`config.mk`:
```
export PLATFORM = ihp-sg13g2
export DESIGN_NAME = fetch_unit
export DESIGN_NICKNAME = d
export VERILOG_FILES = /design/src/rtl/fetch_unit.sv
export SDC_FILE = /design/constraint.sdc
export NUM_CORES = 1
export LEC_CHECK = 0
export BUFFER_PORTS_ARGS = -buffer_cell sg13g2_buf_2
export CAP_MARGIN = 20
export CORE_MARGIN = 20
export CORE_UTILIZATION = 32
export CTS_BUF_LIST = sg13g2_buf_8
export CTS_CLUSTER_SIZE = 6
export DETAILED_ROUTE_END_ITERATION = 6
export PLACE_DENSITY = 0.63
export REMOVE_ABC_BUFFERS = 1
export SLEW_MARGIN = 30
export SYNTH_ARGS = -nofsm -noshare
export SYNTH_HDL_FRONTEND = slang
export SYNTH_SLANG_ARGS = --single-unit
```
`constraint.sdc`:
```
create_clock -name clk -period 1 [get_ports clk]
set_input_delay 0.05 -clock clk [delete_from_list [all_inputs] [get_ports clk]]
set_output_delay 0.05 -clock clk [all_outputs]
set_load 0.02 [all_outputs]
```
`src/rtl/fetch_unit.sv`:
```
// fetch_unit: program counter and 1/2-byte instruction fetch with valid/ready issue; optional halt stop enabled by FETCH_HALT_EN
module fetch_unit #(
  parameter logic [11:0] RESET_PC    = 12'h000,
  parameter logic [15:0] LONG_MASK   = 16'h000C,
  parameter logic [7:0]  HALT_OPCODE = 8'hFF
) (
  input  logic        clk,
  input  logic        reset,
  output logic [11:0] pc,
  input  logic [7:0]  program_byte,
  input  logic        load_pc,
  input  logic [11:0] load_addr,
  input  logic        instr_ready,
  output logic        instr_valid,
  output logic [7:0]  instr_opcode,
  output logic [7:0]  instr_operand,
  output logic        instr_long,
  output logic [11:0] instr_pc,
  output logic        halted
);
`ifdef FETCH_HALT_EN
  typedef enum logic [1:0] {OP, OPND, HOLD, HALTED} state_t;
`else
  typedef enum logic [1:0] {OP, OPND, HOLD} state_t;
`endif
  state_t      state, state_n;
  logic [11:0] pc_n, instr_pc_n;
  logic [7:0]  opcode_n, operand_n;
  logic        valid_n, long_n;
`ifdef FETCH_HALT_EN
  logic        halted_n, halt_hit;
  assign halt_hit = instr_ready && !instr_long && instr_opcode == HALT_OPCODE;
`endif
  // next-state and datapath: redirect wins over sequencing; valid is raised on entry to HOLD
  always_comb begin
    state_n    = state;
    pc_n       = pc;
    valid_n    = instr_valid;
    opcode_n   = instr_opcode;
    operand_n  = instr_operand;
    long_n     = instr_long;
    instr_pc_n = instr_pc;
`ifdef FETCH_HALT_EN
    halted_n   = halted;
`endif
    if (load_pc) begin
      state_n = OP;
      pc_n    = load_addr;
      valid_n = 1'b0;
`ifdef FETCH_HALT_EN
      halted_n = 1'b0;
`endif
    end else begin
      case (state)
        OP: begin
          opcode_n   = program_byte;
          instr_pc_n = pc;
          pc_n       = pc + 12'd1;
          long_n     = LONG_MASK[program_byte[7:4]];
          operand_n  = LONG_MASK[program_byte[7:4]] ? instr_operand : 8'h00;
          state_n    = LONG_MASK[program_byte[7:4]] ? OPND : HOLD;
          valid_n    = !LONG_MASK[program_byte[7:4]];
        end
        OPND: begin
          operand_n = program_byte;
          pc_n      = pc + 12'd1;
          state_n   = HOLD;
          valid_n   = 1'b1;
        end
        HOLD: begin
          valid_n = !instr_ready;
`ifdef FETCH_HALT_EN
          state_n  = halt_hit ? HALTED : instr_ready ? OP : HOLD;
          halted_n = halt_hit;
`else
          state_n  = instr_ready ? OP : HOLD;
`endif
        end
        default: state_n = state;
      endcase
    end
  end
  // state and instruction registers
  always_ff @(posedge clk) begin
    if (reset) begin
      state         <= OP;
      pc            <= RESET_PC;
      instr_valid   <= 1'b0;
      instr_opcode  <= 8'h00;
      instr_operand <= 8'h00;
      instr_long    <= 1'b0;
      instr_pc      <= 12'h000;
    end else begin
      state         <= state_n;
      pc            <= pc_n;
      instr_valid   <= valid_n;
      instr_opcode  <= opcode_n;
      instr_operand <= operand_n;
      instr_long    <= long_n;
      instr_pc      <= instr_pc_n;
    end
  end
`ifdef FETCH_HALT_EN
  // halt flag follows entry to / exit from the halted state
  always_ff @(posedge clk) begin
    if (reset) halted <= 1'b0;
    else halted <= halted_n;
  end
`else
  assign halted = 1'b0;
`endif
endmodule

```
==> flow_summary.yaml, run 1 <==
outcome:
  outcome: "complete, no violations"
sta:
  max-slew-margin-rel_pct: 90.5
  fin_ws_ns: 0.0565
  holdWs_ns: 0.0497
  finalCritPeriodShare_pct: 94.3
  rsz0062_at_grt: "yes"
  worst_pin_slew_ns: 0.238
  drv_slew: 0
  drv_fanout: 0
  fin_crit_ns: 0.943
  timing.fmax_mhz: 1060
  fin_skew_ns: 0.00418
  setup_viol: 0
  hold_viol: 0
worst_hold_path:
  hold_path.class: "input pin to register"
cts:
  cts_root_buf: "buf_8"
  clockBufferDepth: 2
  htreeDepth: 3
  cts_sinks: 43
  cts_buffers: 9
  clk_pin_slew_ns: 0.03
  ctsHoldBuffers: 0
  clk_latency_ns: 0.17
  cts_tree: "done"
detailed_routing:
  drc: 0
  final_antenna_net_count: 0
  via_per_inst: 5.04
  wire_per_inst_um: 24.0
  drt_iter0_drc: 77
  routed_wl_um: 8810
  vias: 1854
  drt_pass1_iterations: 4
critical_path:
  setup.worst_path.end_class: "register"
  crit_end: "pc[9]"
  crit_arrival_ns: 0.99
  critPathKind: "register to register"
  path_buf_inv: 1
  cp-start-kind: "register"
  r2r-end: "pc[9]"
  worst_r2r_path_depth: 5
  path_max_fanout: 4
  crit_path_cell_trace: "nand4_1 > buf_4 > nor4_2 > xnor2_1 > a21oi_1"
  regToRegSetupSlack_ns: 0.06
  r2r-start: "pc[5]"
  crit_path_start: "pc[5]"
  crit_family: "simple AND/OR/NAND/NOR gates"
  crit_required_ns: 1.05
  worst_path_largest_cell_delay_ns: 0.19
  cp_slowest_cell: "dfrbpq_2"
  critical_path_depth: 5
place:
  placed_area_um2: 4950
  dp_hpwl_um: 6910
  port_buffers: 65
  post-place-cells: 348
  dp_worst_setup_slack_ns: 0.00600
  gp_congestion: 0.527
grt:
  antenna_found_initial: 0
  grt_pass1_vias: 1996
  grt_overflow: 0
  grt_start_max_net_pins: 9
  track_usage_pct: 5.24
  grt_pass1_wl_um: 13300
die:
  core.rowCount: 28
  core-area_um2: 11700
  n_tap_cell: 0
  dieArea_um2: 22900
  io_pins: 67
  initial_core_util_pct: 33.9
  die_width_um: 151
  die_h_um: 151
logic_synthesis:
  synth_xor_area_share_pct: 3.29
  synth_cell_types: 32
  ys.flop_type: "dfrbpq_1"
  syn_avg_cell_area_um2: 17.9
  muxShareOfSynthArea_pct: 0.457
  synthesis.area_um2: 3970
  seq_area_frac_synth_pct: 53.0
  synth-seq-cells: 43
  synth_comb_area_leader: "simple AND/OR/NAND/NOR gates"
  netlist_instances: 222
  ys_warn_count: 1
  synth-simple-area-share_pct: 21.8
  synth_compound_area_share_pct: 16.0
flow_run:
  cap_violations: 0
power_and_ir_drop:
  total_power_uw: 4010
  vdd_drop_max_mv: 5.15
  p_leak_uw: 0.426
  powerDensity_nw_per_um2: 759
final_layout:
  final_nets: 389
  fillCellCount: 735
  fin_area_um2: 5280
  fin_cells: 368
  syn2layout_area_growth_pct: 32.8
  drive_gt1_share_pct: 37.8
  n_antenna_cell: 0
[how the worst min path moves through the flow]
stage / cells past startpoint / to / start
final: 3 / instr_opcode[4] / program_byte[4]
after global routing: 3 / instr_opcode[4] / program_byte[4]
after CTS: 3 / instr_opcode[4] / program_byte[4]
after detailed placement: 3 / instr_opcode[4] / program_byte[4]
after global placement: 3 / instr_opcode[3] / program_byte[3]
after floorplan: 1 / instr_long / reset
[state kept, by name (all words and copies together), names as in the netlist]
signal / cells
instr_pc: 12
instr_opcode: 8
instr_long: 1
pc: 12
instr_operand: 8
instr_valid: 1
state: 1
[cells by family (layout without fill, tap and decap cells)]
group                     Yosys count  count (layout)
AOI/OAI and AO/OA                  58              58
xor gates and xnor gates            9               9
buffers and inverters              20             124
DFF                                43              43
muxes                               1               1
other                               2              44
and+or+nand+nor                    89              89
[synth_stat cells, types with 4 or more instances]
cell type	instances	area share, %
xnor2_1	8	2.9
inv_1	6	0.82
nand2_2	20	5.5
dfrbpq_1	43	53
a21oi_1	21	4.8
nor4_2	5	2.7
buf_1	6	1.1
o21ai_1	17	3.9
nand2_1	37	6.8
a21oi_2	20	7.3
nor3_1	4	0.91
[power breakdown]
part	switching, uW	internal [uW]	total [uW]
logic	251	153	404
registers	28.0	2420	2450
clock network	478	677	1150
[cells in the final DEF (no fill, tap or decap), drive strengths merged, types with 2 or more instances in the layout]
cell type	count
nor3	5
o21ai	17
nand3	2
nor2b	2
inv	12
xnor2	8
buf	112
nor2	5
or2	2
tiehi	43
nand4	3
dfrbpq	43
nand2b	3
a21oi	41
nand2	57
nor4	5
[through the flow]
step	util, %	setup TNS, ns
after CTS	44.3	0
after floorplan	-	-5.31
after global routing	45.0	-0.0107
after detailed placement	42.2	0
final	45.0	0
after global placement	42.2	0
[what timing repair did]
| action | CTS | global route |
|---|---|---|
| endpoints found under the setup margin | 1 | 27 |
| pin swaps | 1 | 3 |
| cloned | 0 | 0 |
| resized for setup | 0 | 13 |
| setup buffers | 1 | 5 |
[worst register-to-register path: cells and delay by family, from the launching register on]
family,cells,stage delay [ns]
XOR/XNOR,1,0.13
AND/OR/NAND/NOR,2,0.31
AO/OA/AOI/OAI,1,0.07
flip-flops,1,0.19
buffers and inverters,1,0.12
[layer usage]
| layer | wire length (um) | part of all wire, % | global-route usage (%) | vias up |
|---|---|---|---|---|
| Metal1 | - | - | - | 1030 |
| Metal2 | 4520 | 51 | 12.0 | 810 |
| Metal3 | 4240 | 48 | 9.25 | 12 |
| Metal4 | 46 | 0.52 | 0 | 2 |
| Metal5 | 2 | 0.023 | 0 | - |
[area by class of cell]
class,instances,area [um^2],area share (%)
timing repair buffer,103,907,17.2
clock buffer,9,212,4.02
sequential,43,2110,40.1
clock inverter,5,27.2,0.516
inverter,7,39.9,0.757
tie,44,319,6.05
multi-input combinational,157,1660,31.4
No activity file was read; power rests on OpenSTA's default activity.
==> run 2: changes to the inputs <==
CELL_PAD_IN_SITES_DETAIL_PLACEMENT = 1   (was default)
CELL_PAD_IN_SITES_GLOBAL_PLACEMENT = 1   (was default)
PLACE_DENSITY = 0.75   (was 0.63)
==> run 2 against run 1 <==
The flow now finishes with violations (negative setup slack). Via count rose by 0.70%. Wire length rose by 8.9%. Sequential power barely moved. Clock skew fell by 0.00069 ns. Flip-flop and latch count did not move. Sequential share of layout area fell by 0.59 points. Total power rose by 0.41%. Non-clock buffer count rose by 4. Worst setup slack got worse by 0.072 ns. Global-route usage rose by 0.34 points. Clock power barely moved. Largest cell class unchanged. Highest routed layer is now Metal4.
==> flow_summary.yaml, run 2 (synthesized netlist as in run 1, its figures left out) <==
die:
  die_h_um: 151
  core-area_um2: 11700
  n_tap_cell: 0
  core.rowCount: 28
  initial_core_util_pct: 33.9
  io_pins: 67
  dieArea_um2: 22900
  die_width_um: 151
critical_path:
  path_max_fanout: 8
  crit_path_start: "instr_valid"
  crit_path_cell_trace: "nand3b_1 > buf_8 > nor3_2 > and4_1 > nor4_2"
  worst_path_largest_cell_delay_ns: 0.20
  r2r-start: "instr_valid"
  critPathKind: "register to register"
  crit_arrival_ns: 1.06
  setup.worst_path.end_class: "register"
  crit_required_ns: 1.04
  r2r-end: "pc[11]"
  worst_r2r_path_depth: 5
  cp-start-kind: "register"
  crit_end: "pc[11]"
  cp_slowest_cell: "and4_1"
  regToRegSetupSlack_ns: -0.02
cts:
  htreeDepth: 3
  cts_sinks: 43
  clk_latency_ns: 0.17
  clk_pin_slew_ns: 0.03
  cts_root_buf: "buf_8"
  clockBufferDepth: 2
  cts_tree: "done"
  cts_buffers: 9
sta:
  fin_skew_ns: 0.00348
  drv_slew: 0
  finalCritPeriodShare_pct: 102
  setup_viol: 2
  timing.fmax_mhz: 985
  worst_pin_slew_ns: 0.255
  hold_viol: 0
  max-slew-margin-rel_pct: 89.8
  drv_fanout: 0
  fin_crit_ns: 1.02
  fin_ws_ns: -0.0152
  rsz0062_at_grt: "yes"
  tns_ns: -0.0156
grt:
  grt_pass1_vias: 2079
  grt_start_max_net_pins: 9
  grt_overflow: 0
  grt_pass1_wl_um: 14200
  track_usage_pct: 5.59
  antenna_found_initial: 0
place:
  placed_area_um2: 5000
  port_buffers: 65
  dp_hpwl_um: 7570
  gp_congestion: 0.539
power_and_ir_drop:
  vdd_drop_max_mv: 6.65
  powerDensity_nw_per_um2: 752
  p_leak_uw: 0.394
  total_power_uw: 4020
final_layout:
  layout_commonest_cell: "buf_2"
  multiInputGateArea_um2: 1660
  fin_area_um2: 5350
  n_antenna_cell: 0
  fillCellCount: 834
  final_nets: 393
  drive_gt1_share_pct: 37.4
  reg_top3: "instr_pc (12), pc (12)"
  syn2layout_area_growth_pct: 34.7
  mostFrequentLayoutCells: "buf_2, tiehi, dfrbpq_1"
  ff_latch_area_um2: 2110
detailed_routing:
  drc: 0
  via_per_inst: 5.02
  wire_per_inst_um: 25.8
  final_antenna_net_count: 0
  routed_wl_um: 9600
  drt_iter0_drc: 54
  drt_pass1_iterations: 4
  vias: 1867
outcome:
  outcome: "finished with violations"
  violations: "negative setup slack"
flow_run:
  cap_violations: 0
worst_hold_path:
  hold_path.class: "input pin to register"
[run 2: cell count changes in the layout (fill, tap and decap cells not counted), sizes merged]
cell / previous run / this run
buf: 112 / 116
[run 2: layout make-up]
cell class                      instances  area share (%)
Clock buffer                            9            3.97
Multi-Input combinational cell        157            31.1
Sequential cell                        43            39.5
Timing Repair Buffer                  107            18.3
Inverter                                7           0.746
Clock inverter                          5           0.509
Tie cell                               44            5.97
[run 2: metrics by stage]
stage               hold slack (ns)  util (%)  instances  worst slack, ns
floorplan                    0.0999         -        251           -0.226
detailed placement            0.229      42.6        350          0.00185
finish                       0.0523      45.6        372          -0.0152
CTS                          0.0426      44.8        366           0.0130
global route                 0.0492      45.6        372          -0.0664
global placement              0.228      42.6        350           0.0314
[run 2: routing by layer]
layer   vias to the layer above  routed length [um]  GRT usage, %
Metal2                      822                5180          13.8
Metal3                       14                4330          9.12
Metal4                        0                  94             0
Metal1                     1031                   -             -
Metal5                        -                   0             0
[run 2: power breakdown]
part           internal [uW]  switching [uW]
logic                    159             256
registers               2420            29.4
clock network            677             482
[run 2: worst min path at each step]
stage	from	endpoint	slack [ns]	depth (start not counted)
after global routing	program_byte[2]	instr_opcode[2]	0.05	3
after CTS	program_byte[2]	instr_opcode[2]	0.04	3
after floorplan	reset	instr_long	0.1	1
after global placement	program_byte[2]	instr_opcode[2]	0.23	3
final	program_byte[2]	instr_opcode[2]	0.05	3
after detailed placement	program_byte[2]	instr_opcode[2]	0.23	3
[run 2: what timing repair did]
item	4_1_cts	5_1_grt
resized for setup	0	8
pin swaps	1	8
setup buffers	2	6
hold buffers	0	0
setup endpoints to repair	3	24
[run 2: critical path: cells and delay by family, from the launching register on]
family / cells / cell delay (ns)
DFF: 1 / 0.19
and+or+nand+nor: 4 / 0.56
buffers and inverters: 1 / 0.14
